--- src/rtl/if_stage_pkg.sv ---
// Shared types and constants for the instruction-fetch stage.
// Holds the fetch-queue entry record and PC alignment helper.
package riscv_if_pkg;

  localparam int XLEN        = 32;
  localparam int INSTR_BYTES = 4;

  localparam logic [XLEN-1:0] RESET_PC_DEFAULT = 32'h0000_0000;

  typedef struct packed {
    logic [XLEN-1:0] pc;
    logic [XLEN-1:0] instr;
    logic            filled;
  } if_entry_t;

  function automatic logic [XLEN-1:0] align_pc(
    input logic [XLEN-1:0] a
  );
    return {a[XLEN-1:2], 2'b00};
  endfunction

endpackage

--- src/rtl/if_stage_if.sv ---
// Fetch-stage bus bundle: instruction memory, redirect and decode sides.
// master = fetch stage, slave = surrounding pipeline / memory.
interface if_stage_if;
  import riscv_if_pkg::*;

  logic            imem_req_valid;
  logic            imem_req_ready;
  logic [XLEN-1:0] imem_req_addr;
  logic            imem_rsp_valid;
  logic [XLEN-1:0] imem_rsp_data;

  logic            redirect_valid;
  logic [XLEN-1:0] redirect_target;

  logic            id_valid;
  logic            id_ready;
  logic [XLEN-1:0] id_instr;
  logic [XLEN-1:0] id_pc;

  modport master (
    output imem_req_valid,
    input  imem_req_ready,
    output imem_req_addr,
    input  imem_rsp_valid,
    input  imem_rsp_data,
    input  redirect_valid,
    input  redirect_target,
    output id_valid,
    input  id_ready,
    output id_instr,
    output id_pc
  );

  modport slave (
    input  imem_req_valid,
    output imem_req_ready,
    input  imem_req_addr,
    output imem_rsp_valid,
    output imem_rsp_data,
    output redirect_valid,
    output redirect_target,
    input  id_valid,
    output id_ready,
    input  id_instr,
    input  id_pc
  );

endinterface

--- src/rtl/if_stage_fifo.sv ---
// In-order fetch queue: entries are allocated at request time and
// filled in order as responses return, then popped from the head.
module if_fifo
  import riscv_if_pkg::*;
#(
  parameter int DEPTH = 2,
  localparam int PW = $clog2(DEPTH),
  localparam int CW = PW + 1
) (
  input  logic            clk_i,
  input  logic            rst_i,
  input  logic            flush_i,
  input  logic            alloc_i,
  input  logic [XLEN-1:0] alloc_pc_i,
  input  logic            fill_i,
  input  logic [XLEN-1:0] fill_data_i,
  input  logic            pop_i,
  output if_entry_t       head_o,
  output logic [CW-1:0]   count_o,
  output logic [CW-1:0]   unfilled_o
);

  if_entry_t ent_q [DEPTH];
  if_entry_t ent_d [DEPTH];

  logic [PW-1:0] head_q, head_d;
  logic [PW-1:0] tail_q, tail_d;
  logic [PW-1:0] fptr_q, fptr_d;
  logic [CW-1:0] count_q, count_d;
  logic [CW-1:0] unf_q, unf_d;
  logic          fill_ok;

  // A response with nothing outstanding has no entry to land in.
  assign fill_ok = fill_i & (unf_q != '0);

  always_comb begin
    ent_d   = ent_q;
    head_d  = head_q;
    tail_d  = tail_q;
    fptr_d  = fptr_q;
    count_d = count_q + CW'(alloc_i) - CW'(pop_i);
    unf_d   = unf_q + CW'(alloc_i) - CW'(fill_ok);
    if (alloc_i) begin
      ent_d[tail_q].pc     = alloc_pc_i;
      ent_d[tail_q].instr  = '0;
      ent_d[tail_q].filled = 1'b0;
      tail_d = tail_q + PW'(1);
    end
    if (fill_ok) begin
      ent_d[fptr_q].instr  = fill_data_i;
      ent_d[fptr_q].filled = 1'b1;
      fptr_d = fptr_q + PW'(1);
    end
    if (pop_i) begin
      ent_d[head_q].filled = 1'b0;
      head_d = head_q + PW'(1);
    end
    if (flush_i) begin
      for (int i = 0; i < DEPTH; i++) begin
        ent_d[i].filled = 1'b0;
      end
      head_d  = '0;
      tail_d  = '0;
      fptr_d  = '0;
      count_d = '0;
      unf_d   = '0;
    end
  end

  always_ff @(posedge clk_i) begin
    if (rst_i) begin
      for (int i = 0; i < DEPTH; i++) begin
        ent_q[i] <= '0;
      end
      head_q  <= '0;
      tail_q  <= '0;
      fptr_q  <= '0;
      count_q <= '0;
      unf_q   <= '0;
    end else begin
      ent_q   <= ent_d;
      head_q  <= head_d;
      tail_q  <= tail_d;
      fptr_q  <= fptr_d;
      count_q <= count_d;
      unf_q   <= unf_d;
    end
  end

  assign head_o     = ent_q[head_q];
  assign count_o    = count_q;
  assign unfilled_o = unf_q;

endmodule

--- src/rtl/if_stage.sv ---
// Instruction-fetch stage: next-PC mux, request credit, redirect
// squashing via a discard counter, and the in-order fetch queue.
module if_stage
  import riscv_if_pkg::*;
#(
  parameter int              DEPTH    = 2,
  parameter logic [XLEN-1:0] RESET_PC = RESET_PC_DEFAULT
) (
  input  logic            clk,
  input  logic            reset,
  input  logic [XLEN-1:0] pc,
  output logic [XLEN-1:0] pcNext,
  if_stage_if.master      bus
);

  localparam int CW = $clog2(DEPTH) + 1;

  logic [CW-1:0] disc_q, disc_d;
  logic [CW-1:0] count;
  logic [CW-1:0] unfilled;
  logic [CW:0]   inflight;
  logic [CW:0]   outst;
  if_entry_t     head;

  logic credit;
  logic accept;
  logic redir_sel;
  logic rsp_drop;
  logic rsp_hit;
  logic fill;
  logic pop;

  // Queue slots and squashed requests both consume credit.
  assign inflight = {1'b0, count} + {1'b0, disc_q};
  assign credit   = inflight < (CW+1)'(DEPTH);

  assign bus.imem_req_valid = ~reset & ~bus.redirect_valid & credit;
  assign bus.imem_req_addr  = align_pc(pc);

  assign accept    = bus.imem_req_valid & bus.imem_req_ready;
  assign redir_sel = ~reset & bus.redirect_valid;

  assign rsp_drop = bus.imem_rsp_valid & (disc_q != '0);
  assign fill     = bus.imem_rsp_valid & (disc_q == '0)
                  & ~bus.redirect_valid;

  assign outst   = {1'b0, unfilled} + {1'b0, disc_q};
  assign rsp_hit = bus.imem_rsp_valid & (outst != '0);

  assign bus.id_valid = ~reset & ~bus.redirect_valid
                      & (count != '0) & head.filled;
  assign bus.id_instr = head.instr;
  assign bus.id_pc    = head.pc;

  assign pop = bus.id_valid & bus.id_ready;

  always_comb begin
    pcNext = pc;
    unique case (1'b1)
      reset:     pcNext = RESET_PC;
      redir_sel: pcNext = align_pc(bus.redirect_target);
      accept:    pcNext = pc + XLEN'(INSTR_BYTES);
      default:   pcNext = pc;
    endcase
  end

  // Everything still owed by memory becomes a discard on redirect,
  // minus the response that lands in the redirect cycle itself.
  always_comb begin
    disc_d = disc_q;
    if (bus.redirect_valid) begin
      disc_d = CW'(outst - {{CW{1'b0}}, rsp_hit});
    end else if (rsp_drop) begin
      disc_d = disc_q - CW'(1);
    end
  end

  always_ff @(posedge clk) begin
    if (reset) begin
      disc_q <= '0;
    end else begin
      disc_q <= disc_d;
    end
  end

  if_fifo #(
    .DEPTH (DEPTH)
  ) u_fifo (
    .clk_i       (clk),
    .rst_i       (reset),
    .flush_i     (bus.redirect_valid),
    .alloc_i     (accept),
    .alloc_pc_i  (pc),
    .fill_i      (fill),
    .fill_data_i (bus.imem_rsp_data),
    .pop_i       (pop),
    .head_o      (head),
    .count_o     (count),
    .unfilled_o  (unfilled)
  );

endmodule

--- src/flat_wrapper.sv ---
// flat-port wrapper written by rule: the top's interface ports become plain ports
module if_stage_flat import riscv_if_pkg::*;
#(
  parameter int              DEPTH    = 2,
  parameter logic [XLEN-1:0] RESET_PC = RESET_PC_DEFAULT
)
  (clk, reset, pc, pcNext, bus_imem_req_valid, bus_imem_req_ready, bus_imem_req_addr, bus_imem_rsp_valid, bus_imem_rsp_data, bus_redirect_valid, bus_redirect_target, bus_id_valid, bus_id_ready, bus_id_instr, bus_id_pc);
  if_stage_if bus_i ();
  input  logic clk;
  input  logic reset;
  input  logic [XLEN-1:0] pc;
  output logic [XLEN-1:0] pcNext;
  output wire logic [$bits(bus_i.imem_req_valid)-1:0] bus_imem_req_valid;
  input wire logic [$bits(bus_i.imem_req_ready)-1:0] bus_imem_req_ready;
  output wire logic [$bits(bus_i.imem_req_addr)-1:0] bus_imem_req_addr;
  input wire logic [$bits(bus_i.imem_rsp_valid)-1:0] bus_imem_rsp_valid;
  input wire logic [$bits(bus_i.imem_rsp_data)-1:0] bus_imem_rsp_data;
  input wire logic [$bits(bus_i.redirect_valid)-1:0] bus_redirect_valid;
  input wire logic [$bits(bus_i.redirect_target)-1:0] bus_redirect_target;
  output wire logic [$bits(bus_i.id_valid)-1:0] bus_id_valid;
  input wire logic [$bits(bus_i.id_ready)-1:0] bus_id_ready;
  output wire logic [$bits(bus_i.id_instr)-1:0] bus_id_instr;
  output wire logic [$bits(bus_i.id_pc)-1:0] bus_id_pc;
  assign bus_imem_req_valid = bus_i.imem_req_valid;
  assign bus_i.imem_req_ready = bus_imem_req_ready;
  assign bus_imem_req_addr = bus_i.imem_req_addr;
  assign bus_i.imem_rsp_valid = bus_imem_rsp_valid;
  assign bus_i.imem_rsp_data = bus_imem_rsp_data;
  assign bus_i.redirect_valid = bus_redirect_valid;
  assign bus_i.redirect_target = bus_redirect_target;
  assign bus_id_valid = bus_i.id_valid;
  assign bus_i.id_ready = bus_id_ready;
  assign bus_id_instr = bus_i.id_instr;
  assign bus_id_pc = bus_i.id_pc;
  if_stage #(.DEPTH(DEPTH), .RESET_PC(RESET_PC)) u_core (.clk(clk), .reset(reset), .pc(pc), .pcNext(pcNext), .bus(bus_i));
endmodule
--- config.mk ---
export PLATFORM = asap7
export DESIGN_NAME = if_stage_flat
export DESIGN_NICKNAME = d
export VERILOG_FILES = /design/src/rtl/if_stage_pkg.sv /design/src/rtl/if_stage_if.sv /design/src/rtl/if_stage_fifo.sv /design/src/rtl/if_stage.sv /design/src/flat_wrapper.sv
export SDC_FILE = /design/constraint.sdc
export NUM_CORES = 1
export LEC_CHECK = 0
export BUFFER_PORTS_ARGS = -buffer_cell BUFx4_ASAP7_75t_R
export CORE_ASPECT_RATIO = 0.9
export CORE_UTILIZATION = 25
export CORNER = BC
export CTS_CLUSTER_SIZE = 28
export DETAILED_ROUTE_END_ITERATION = 8
export PLACE_DENSITY_LB_ADDON = 0.25
export SYNTH_ARGS = -nofsm -noshare
export SYNTH_HDL_FRONTEND = slang
export SYNTH_HIERARCHICAL = 1
export SYNTH_MINIMUM_KEEP_SIZE = 0
export SYNTH_SLANG_ARGS = --single-unit
--- constraint.sdc ---
# times in ps, capacitances in fF
create_clock -name clk -period 460 [get_ports clk]
set_input_delay 69 -clock clk [delete_from_list [all_inputs] [get_ports clk]]
set_output_delay 69 -clock clk [all_outputs]
set_load 0.5 [all_outputs]
# Yosys cells after proc, flatten, opt, wreduce, memory -nomap -nowiden
# Cells that the tools add are included.
# word_totals
output_inout_bits,130
ff_bits,139
in_bits,102
# op_classes
magnitude_cmp,7
bitwise_logic,17
n_reduce_logical,10
add_sub_neg,12
muxes,27
# ops
op,n
bitwise mux 130 bit,6
demux 65 bit (select 1 bit),6
two-way mux 130 bit,3
two-way mux 65 bit,4
case mux 32 bit (3 select lines),1
two-way mux 33 bit,2
adder 32 x 3 -> 32 bit (second input constant),1
AND 1 bit,12
nonzero test 2 bit,4
adder 2 x 2 -> 3 bit,2
>= comparator 2 bit (second input constant),3
less-than comparator 2 x 1 -> 1 bit (second input constant),3
NOT 1 -> 2 bit,3
subtractor 2 x 1 -> 2 bit,3
adder 2 x 1 -> 2 bit,2
two-way mux 2 bit,2
adder 1 bit (second input constant),3
logical AND 1 bit,3
less-than comparator 3 x 2 -> 1 bit (second input constant),1
two-way mux 1 bit,3
nonzero test 3 bit,1
zero test 2 bit,1
NOT 1 bit,2
OR reduction 2 bit,1
subtractor 2 x 1 -> 2 bit (second input constant),1

# Longest topological paths before layout
# Gate-level depths: netlist of run 1.
# depth
depth_word,14
ltp_mapped,12
ltp_nobuf,9

# Hierarchy
# The synthesis of run 1 kept the hierarchy.
# by_module_without_submodules
mod,cells_each,instances,seq_area_each_um2,area_each_um2
if_fifo,731,1,39.949,96.447
if_stage,268,1,0.583,24.494

# Worst setup path after synthesis of run 1
# No wires, ideal clock.
# synth_path
path_kind,input to output
from,input pc[7]
to,output pcNext[25]
t_required_ps,391.0
t_arrival_ps,219.3
stages,7
setup_slack_ps,171.7
path_buffers,1
path_cell_list,BUFx2 AND3x1 AND2x6 AND3x1 AND3x1 XOR2x2 AO222x2
# synth_between
elab_chain_cells,2
# synth_rtl
element,line,rtl
start: declaration,flat_wrapper.sv:11,input logic [XLEN-1:0] pc;
adder 32 x 3 -> 32 bit,if_stage.sv:62,accept: pcNext = pc + XLEN'(INSTR_BYTES);
case mux 32 bit (3 select lines),if_stage.sv:59,unique case (1'b1)
end: declaration,flat_wrapper.sv:12,output logic [XLEN-1:0] pcNext;
# No other way between the ends.

# Final worst setup path of run 1
# layout_path
from,input reset
to,output pcNext[11]
# layout_between
elab_chain_cells,5
elab_cells_between_ends,6
# layout_rtl
element,line,rtl
start: declaration,flat_wrapper.sv:10,input logic reset;
NOT 1 bit,"if_stage.sv:37, if_stage.sv:41",
AND 1 bit (2 in series),if_stage.sv:37,assign bus.imem_req_valid = ~reset & ~bus.redirect_valid & credit;
AND 1 bit,if_stage.sv:40,assign accept = bus.imem_req_valid & bus.imem_req_ready;
case mux 32 bit (3 select lines) (*),if_stage.sv:59,
# Mark *: on every way between the ends. The rest lies on a longest branch, timed or not.

==> results.ini, run 1 <==
[status]
status=complete, no violations

[cts]
clock_sinks=139
cts_tree=done
ctsResizeCount=0
cts_root_buffer=BUFx8
cts_max_path_buffers=2
postCtsSetupRepairBufs=0
clk_latency_ps=67
cts-hold-fix-buffers=0
h-tree-depth=4
clk_pin_slew_ps=10
cts_buffers=17

[floorplan]
initial_utilization=0.255
io_pins=232
dieArea_um2=576
die_h_um=22.9
core_um2=474
die_w_um=25.2
rows=76

[synth]
synth_area_um2=121
ys_types=39
netlist_top_cells_area=DFFHQNx1 (34%), NAND2x1 (10%), AOI21x1 (9.6%)
yosys-top-cells-count=DFFHQNx1 (139), NAND2x1 (138), OR3x1 (104), AOI21x1 (100), BUFx2 (92)
syn_avg_cell_area_um2=0.121
postSynthCellCount=999
async_flop_share=0
yosysWarnings=34
ys.flop_type=DFFHQNx1
seq_area_frac_synth=0.335
synth_most_common_cell=DFFHQNx1
synth.top_cell.area_share=0.335
synth.largest_area_cell=DFFHQNx1
ys_ff_latch=139

[sta]
max-slew-margin-rel=0.397
hold_violations=0
tns_ps=0
clock_skew_ps=13.5
min_period_over_period=0.839
fin_crit_ps=386
fmax_mhz=2590
worstMarginPinSlew_ps=193
setup_violations=0
slew_violations=0
rsz0062_at_grt=no
setup_slack_ps=74.2

[global_route]
grt_util_all_layers=0.0716
gr-total-overflow=0
first_global_vias=9020
grt_pass1_wl_mm=5.15
grt_start_max_net_pins=65

[route]
drtAntennaViolNets=0
vias=9660
wirelength_mm=3.45
drt_iter0_markers=195
post_drt_wl_per_cell_um=2.63
drc_errors=0
drt-pass1-iter-count=4
routed_via_density=7.36

[finish]
nNetsFinal=1249
fill_cells=2249
area_delta_synth_final_pct=22.7
diodes=0
design_area_um2=148
drive_gt1_frac=0.398
multi_input_area_um2=66.8
seqCellArea_um2=40.5

[power]
p_comb_frac=0.130
intPower_uw=966
p_sw_frac=0.253
power.total_mw=1.29
p_leak_nw=101
p_per_area_nw_per_um2=8720
power.switching_uw=328
p_seq_frac=0.365
ir_drop_v=0.00335
p_clk_frac=0.505

[worst_setup_path]
cpMaxStageDelayCell=BUFx4
path_cells=BUFx4, NOR2x1, AND3x1, NAND3x1, INVx1, BUFx6f, OA21x2, OA21x2, AO221x1, BUFx4
critPathTopFamily=buffers and inverters
worst_path_largest_cell_delay_ps=31
endpoint_kind=primary output
timing.critical_path.from_type=input pin
worstSetupPathType=in2out
critPathMaxFanout=32
critical_path_arrival_ps=317
path_buf_inv=4
crit_required_ps=391

[place]
place_worst_setup_slack_ps=77.2
placed_cell_area_um2=140
port_buffers=227
gp_congestion=0.535
dpl.hpwl_mm=2.38

[hold_path]
hp-class=in2reg

[job]
max_cap_viol_count=0

## final timing paths
path | start | endpoint | slack (ps) | cells after the start
hold reg to reg | u_core/u_fifo/ent_q[94] | u_core/u_fifo/ent_q[94] | 44 | 2
hold / removal | bus_imem_rsp_data[29] | u_core/u_fifo/ent_q[95] | 29 | 3
setup reg to reg | u_core/disc_q[1] | u_core/u_fifo/ent_q[118] | 157 | 8
setup / recovery | reset | pcNext[11] | 74 | 10
## routing by layer
layer / share of wire / track usage / up-vias / routed length (µm)
M1: - / - / 3715 / -
M2: 0.42 / 0.162 / 5256 / 1440
M3: 0.46 / 0.134 / 505 / 1590
M4: 0.070 / 0.0270 / 184 / 240
M5: 0.053 / 0.0287 / 0 / 183
M6: 0 / 0 / 0 / 0
M7: 0 / 0 / - / 0
## worst register-to-register path, delay by kind of cell (launching register included)
kind | cells | stage delay (ps)
flops | 1 | 59
buf+inv | 3 | 106
simple gates | 4 | 105
compound gates | 1 | 21
## registers in the layout (all words and copies together), names as in the netlist
name	cells
u_core/u_fifo/ent_q	130
u_core/disc_q	2
u_core/u_fifo/count_o	2
u_core/u_fifo/unfilled_o	2
u_core/u_fifo/fptr_q	1
u_core/u_fifo/head_q	1
u_core/u_fifo/tail_q	1
## layout by cell type, fill, tap and decap left out, types with 3 or more instances in the layout
cell type and instances:
CKINVDCx5p33 4, AOI21x1 100, OA21x2 43, OA211x2 66
BUFx4 227, INVx3 3, AO221x1 7, NAND3x1 3
AO21x1 47, AND4x1 12, INVx1 84, AND4x2 6
INVx5 4, BUFx3 7, AND2x2 50, XNOR2x2 3
AND3x1 25, XOR2x1 3, BUFx6f 5, XOR2x2 4
AND3x2 3, AND5x1 8, NAND2x1 137, AO32x1 20
OR3x1 104, BUFx16f 16, NOR2x1 6, DFFHQNx1 138
## final cells by class
type | count | share of cell area
clock inverters | 11 | 0.0134
clock buffers | 21 | 0.0416
inverters | 87 | 0.0260
multi-input cells | 661 | 0.450
repair buffers | 239 | 0.165
tie cells | 2 | 0.000590
well taps | 152 | 0.0299
flip-flops and latches | 139 | 0.273
## cell families (layout without fill, tap and decap cells)
family	count (synthesis)	after routing	share of synthesized area
AOI/OAI and AO/OA	288	288	0.264
and+or+nand+nor	363	363	0.274
other	1	2	0.000362
DFF	139	139	0.335
buffers and inverters	198	358	0.113
xor gates and xnor gates	10	10	0.0136
## power groups by stage
stage               Combinational [mW]  Sequential (mW)  Clock [mW]
finish                           0.168            0.473       0.653
CTS                              0.170            0.473       0.662
floorplan                       0.0860            0.486           0
detailed placement               0.170            0.486           0
global placement                 0.170            0.487           0
global route                     0.176            0.473       0.678
## through the flow
stage               hold WS [ps]   util  instances
floorplan                   42.4      -       1000
global placement            43.1  0.296       1280
detailed placement          43.4  0.296       1280
CTS                         25.0  0.313       1312
global route                26.7  0.313       1312
finish                      29.0  0.313       1312
No activity file was read; power rests on OpenSTA's default activity.
==> run 2, diff against run 1 <==
clock period = 400 ps   (was 460 ps; I/O delays follow)
==> results.ini, run 2 (same netlist as run 1, synthesis figures left out) <==
[worst_setup_path]
crit_required_ps=340
worstSetupPathType=reg2out
timing.rr.end=u_core/u_fifo/ent_q[113]
critPathMaxFanout=23
endpoint_kind=primary output
rr_worst_depth=8
rr_startpoint=u_core/disc_q[1]
timing.critical_path.from_type=register
reg2reg_slack_ps=106
critical_path_arrival_ps=302

[route]
drc_errors=0
drt_iter0_markers=176
drtAntennaViolNets=0
routed_via_density=7.39
vias=9739
drt-pass1-iter-count=4
wirelength_mm=3.48
post_drt_wl_per_cell_um=2.64

[floorplan]
initial_utilization=0.255
die_h_um=22.9
core_um2=474
dieArea_um2=576
rows=76
io_pins=232
die_w_um=25.2

[cts]
cts_max_path_buffers=2
cts_buffers=17
h-tree-depth=4
postCtsSetupRepairBufs=0
cts_tree=done
cts_root_buffer=BUFx8
clk_pin_slew_ps=11
cts-hold-fix-buffers=0
ctsResizeCount=0
clk_latency_ps=60
clock_sinks=139

[sta]
rsz0062_at_grt=no
hold_violations=0
tns_ps=0
setup_violations=0
fin_crit_ps=362
worstMarginPinSlew_ps=209
clock_skew_ps=5.62
slew_violations=0
setup_slack_ps=38.3
min_period_over_period=0.904
max-slew-margin-rel=0.347
fmax_mhz=2770

[place]
dpl.cell_count=1286
dpl.hpwl_mm=2.42
placed_cell_area_um2=141
place_worst_setup_slack_ps=65.0
gp_congestion=0.544
port_buffers=227

[finish]
instances_no_fill=1318
drive_gt1_frac=0.401
area_delta_synth_final_pct=22.4
largest_reg_flops=130
diodes=0
nNetsFinal=1255
final_cell_mix=BUFx4 (227), DFFHQNx1 (138), NAND2x1 (137)
design_area_um2=148
final_common_cell=BUFx4
regMostFlops=u_core/u_fifo/ent_q

[hold_path]
hp-start=bus_imem_rsp_data[14]
hp-class=in2reg
whs_path_depth=3
worstHoldEndpoint=u_core/u_fifo/ent_q[15]

[status]
status=complete, no violations

[global_route]
gr-total-overflow=0
grt_pass1_wl_mm=5.14
grt_util_all_layers=0.0718
first_global_vias=8968
grt_start_max_net_pins=68

[power]
ir_drop_v=0.00347
p_leak_nw=101
p_per_area_nw_per_um2=9880
power.total_mw=1.46

[job]
max_cap_viol_count=0

run 2: cell count changes in the layout (fill, tap and decap cells not counted), sizes merged:
cell | before | now
INV | 94 | 96
BUF | 260 | 267
CKINVDC | 4 | 1
run 2: final cells by class:
class / count / area, µm²
inverters: 87 / 3.86
well taps: 152 / 4.43
multi-input cells: 661 / 66.8
clock inverters: 10 / 1.21
repair buffers: 245 / 25.0
fillers: 2228 / 326
tie cells: 2 / 0.0875
flip-flops and latches: 139 / 40.5
clock buffers: 22 / 6.08
run 2: worst max-delay path by stage:
stage,start,endpoint,slack (ps),cells after the start
floorplan,pc[7],pcNext[25],130,7
global placement,bus_redirect_valid,pcNext[12],66,9
detailed placement,bus_redirect_valid,pcNext[12],65,9
CTS,u_core/disc_q[1],pcNext[12],36,7
global route,u_core/disc_q[1],pcNext[12],26,7
finish,u_core/disc_q[1],pcNext[12],38,7
run 2: critical path, cell delays in order, from the launching register on:
cell and delay (ps):
DFFHQNx1 58, AND3x1 32, NAND3x1 11, BUFx3 23, AND2x2 42, AO21x1 27
AO32x1 23, BUFx4 19
run 2: power by group:
| group | switching [mW] | total (mW) | leakage [nW] | internal (mW) |
|---|---|---|---|---|
| clock | 0.275 | 0.724 | 6.83 | 0.450 |
| combinational | 0.0845 | 0.194 | 71.6 | 0.110 |
| sequential | 0.00698 | 0.544 | 22.9 | 0.537 |
run 2: per-stage QoR:
step	hold WS, ps	util
floorplan	42.4	-
global placement	43.4	0.297
detailed placement	43.3	0.297
CTS	16.4	0.312
global route	12.7	0.312
finish	16.7	0.312
run 2: metal layers:
metal | up-vias | wire length (µm) | track usage
M3 | 541 | 1550 | 0.131
M6 | 0 | 0 | 0
M1 | 3726 | - | -
M5 | 0 | 201 | 0.0295
M2 | 5286 | 1480 | 0.166
M7 | - | 0 | 0
M4 | 186 | 251 | 0.0268
==> run 3, diff against run 2 <==
CORE_UTILIZATION = 50   (was 25)
HOLD_SLACK_MARGIN = 5.0   (was unset)
==> results.ini, run 3 (same netlist as run 1, synthesis figures left out) <==
[route]
vias=9627
drtAntennaViolNets=0
drt-pass1-iter-count=4
drc_errors=0
post_drt_wl_per_cell_um=2.22
wirelength_mm=2.82
routed_via_density=7.57
drt_iter0_markers=315

[floorplan]
io_pins=232
dieArea_um2=308
die_w_um=18.4
core_um2=239
rows=54
initial_utilization=0.507
die_h_um=16.8

[global_route]
grt_start_max_net_pins=100
gr-total-overflow=0
first_global_vias=8807
grt_pass1_wl_mm=4.40
grt_util_all_layers=0.108

[sta]
fin_crit_ps=359
worstMarginPinSlew_ps=236
setup_violations=0
clock_skew_ps=3.60
min_period_over_period=0.897
hold_violations=0
rsz0062_at_grt=no
slew_violations=0
fmax_mhz=2790
tns_ps=0
max-slew-margin-rel=0.261

[finish]
drive_gt1_frac=0.399
instances_no_fill=1271
final_common_cell=BUFx4
largest_reg_flops=130
diodes=0
regMostFlops=u_core/u_fifo/ent_q
final_cell_mix=BUFx4 (228), DFFHQNx1 (138), NAND2x1 (137)
nNetsFinal=1252
area_delta_synth_final_pct=20.9

[cts]
cts-hold-fix-buffers=0
postCtsSetupRepairBufs=0
h-tree-depth=4
cts_buffers=17
cts_tree=done
cts_root_buffer=BUFx4
cts_max_path_buffers=2
clk_pin_slew_ps=13
clock_sinks=139
clk_latency_ps=61
ctsResizeCount=0

[place]
gp_congestion=0.561
port_buffers=227
dpl.hpwl_mm=1.92
dpl.cell_count=1239

[power]
p_leak_nw=100
ir_drop_v=0.00426
p_per_area_nw_per_um2=9290

[job]
max_cap_viol_count=0

[status]
status=complete, no violations

[worst_setup_path]
critical_path_arrival_ps=299
worstSetupPathType=reg2out
critPathMaxFanout=23
endpoint_kind=primary output
timing.critical_path.from_type=register
crit_required_ps=340

[hold_path]
hp-class=in2reg

run 3: cell count changes in the layout (fill, tap and decap cells not counted), moves of 2 or more:
cell          previous run  this run
BUFx6f                   5         7
INVx3                    4         1
BUFx3                   13         8
BUFx12                   0         3
CKINVDCx5p33             0         4
BUFx10                   0        16
BUFx2                    3         0
BUFx16f                 16         0
run 3: metal layers:
layer	vias to the layer above	GRT usage	routed length, µm
M2	5078	0.258	1100
M3	656	0.207	1320
M4	172	0.0312	260
M1	3721	-	-
M7	-	0	0
M5	0	0.0322	139
M6	0	0	0
run 3: final timing paths:
| check | endpoint | slack (ps) | start | depth (start not counted) |
|---|---|---|---|---|
| worst min register to register | u_core/u_fifo/ent_q[80] | 44 | u_core/u_fifo/ent_q[80] | 2 |
| worst max-delay path | pcNext[11] | 41 | u_core/disc_q[0] | 8 |
| worst min-delay path | u_core/u_fifo/ent_q[20] | 19 | bus_imem_rsp_data[19] | 3 |
| worst max register to register | u_core/u_fifo/ent_q[5] | 143 | u_core/disc_q[0] | 8 |
run 3: cell type report:
class,instances,area [µm²]
Clock buffer,23,5.06
Clock inverter,9,1.82
Fill cell,1334,92.3
Inverter,87,3.85
Multi-Input combinational cell,661,66.8
Sequential cell,139,40.5
Tap cell,108,3.15
Tie cell,2,0.0875
Timing Repair Buffer,242,24.9
run 3: critical path: stages (launching register included):
cell and delay [ps]:
DFFHQNx1 51, INVx1 21, NAND2x1 14, NAND3x1 18, BUFx3 25, AND2x2 43, OA21x2 26, AO221x1 14
BUFx4 18
run 3: power breakdown:
| group | switching [mW] | internal (mW) | leakage [nW] |
|---|---|---|---|
| Clock | 0.247 | 0.377 | 5.71 |
| Combinational | 0.0817 | 0.110 | 71.5 |
| Sequential | 0.00655 | 0.536 | 22.9 |
| Total | 0.335 | 1.02 | 100 |
run 3: per-stage QoR:
stage / power [mW] / hold WS, ps / instance area, µm² / setup slack (ps) / utilization
after floorplan: 0.657 / 42.4 / 121 / 130 / -
after global placement: 0.750 / 43.3 / 139 / 59.7 / 0.584
after detailed placement: 0.750 / 43.3 / 139 / 58.3 / 0.584
after CTS: 1.36 / 17.8 / 146 / 41.9 / 0.613
after global routing: 1.39 / 16.0 / 146 / 30.7 / 0.613
final: 1.36 / 19.2 / 146 / 41.2 / 0.613
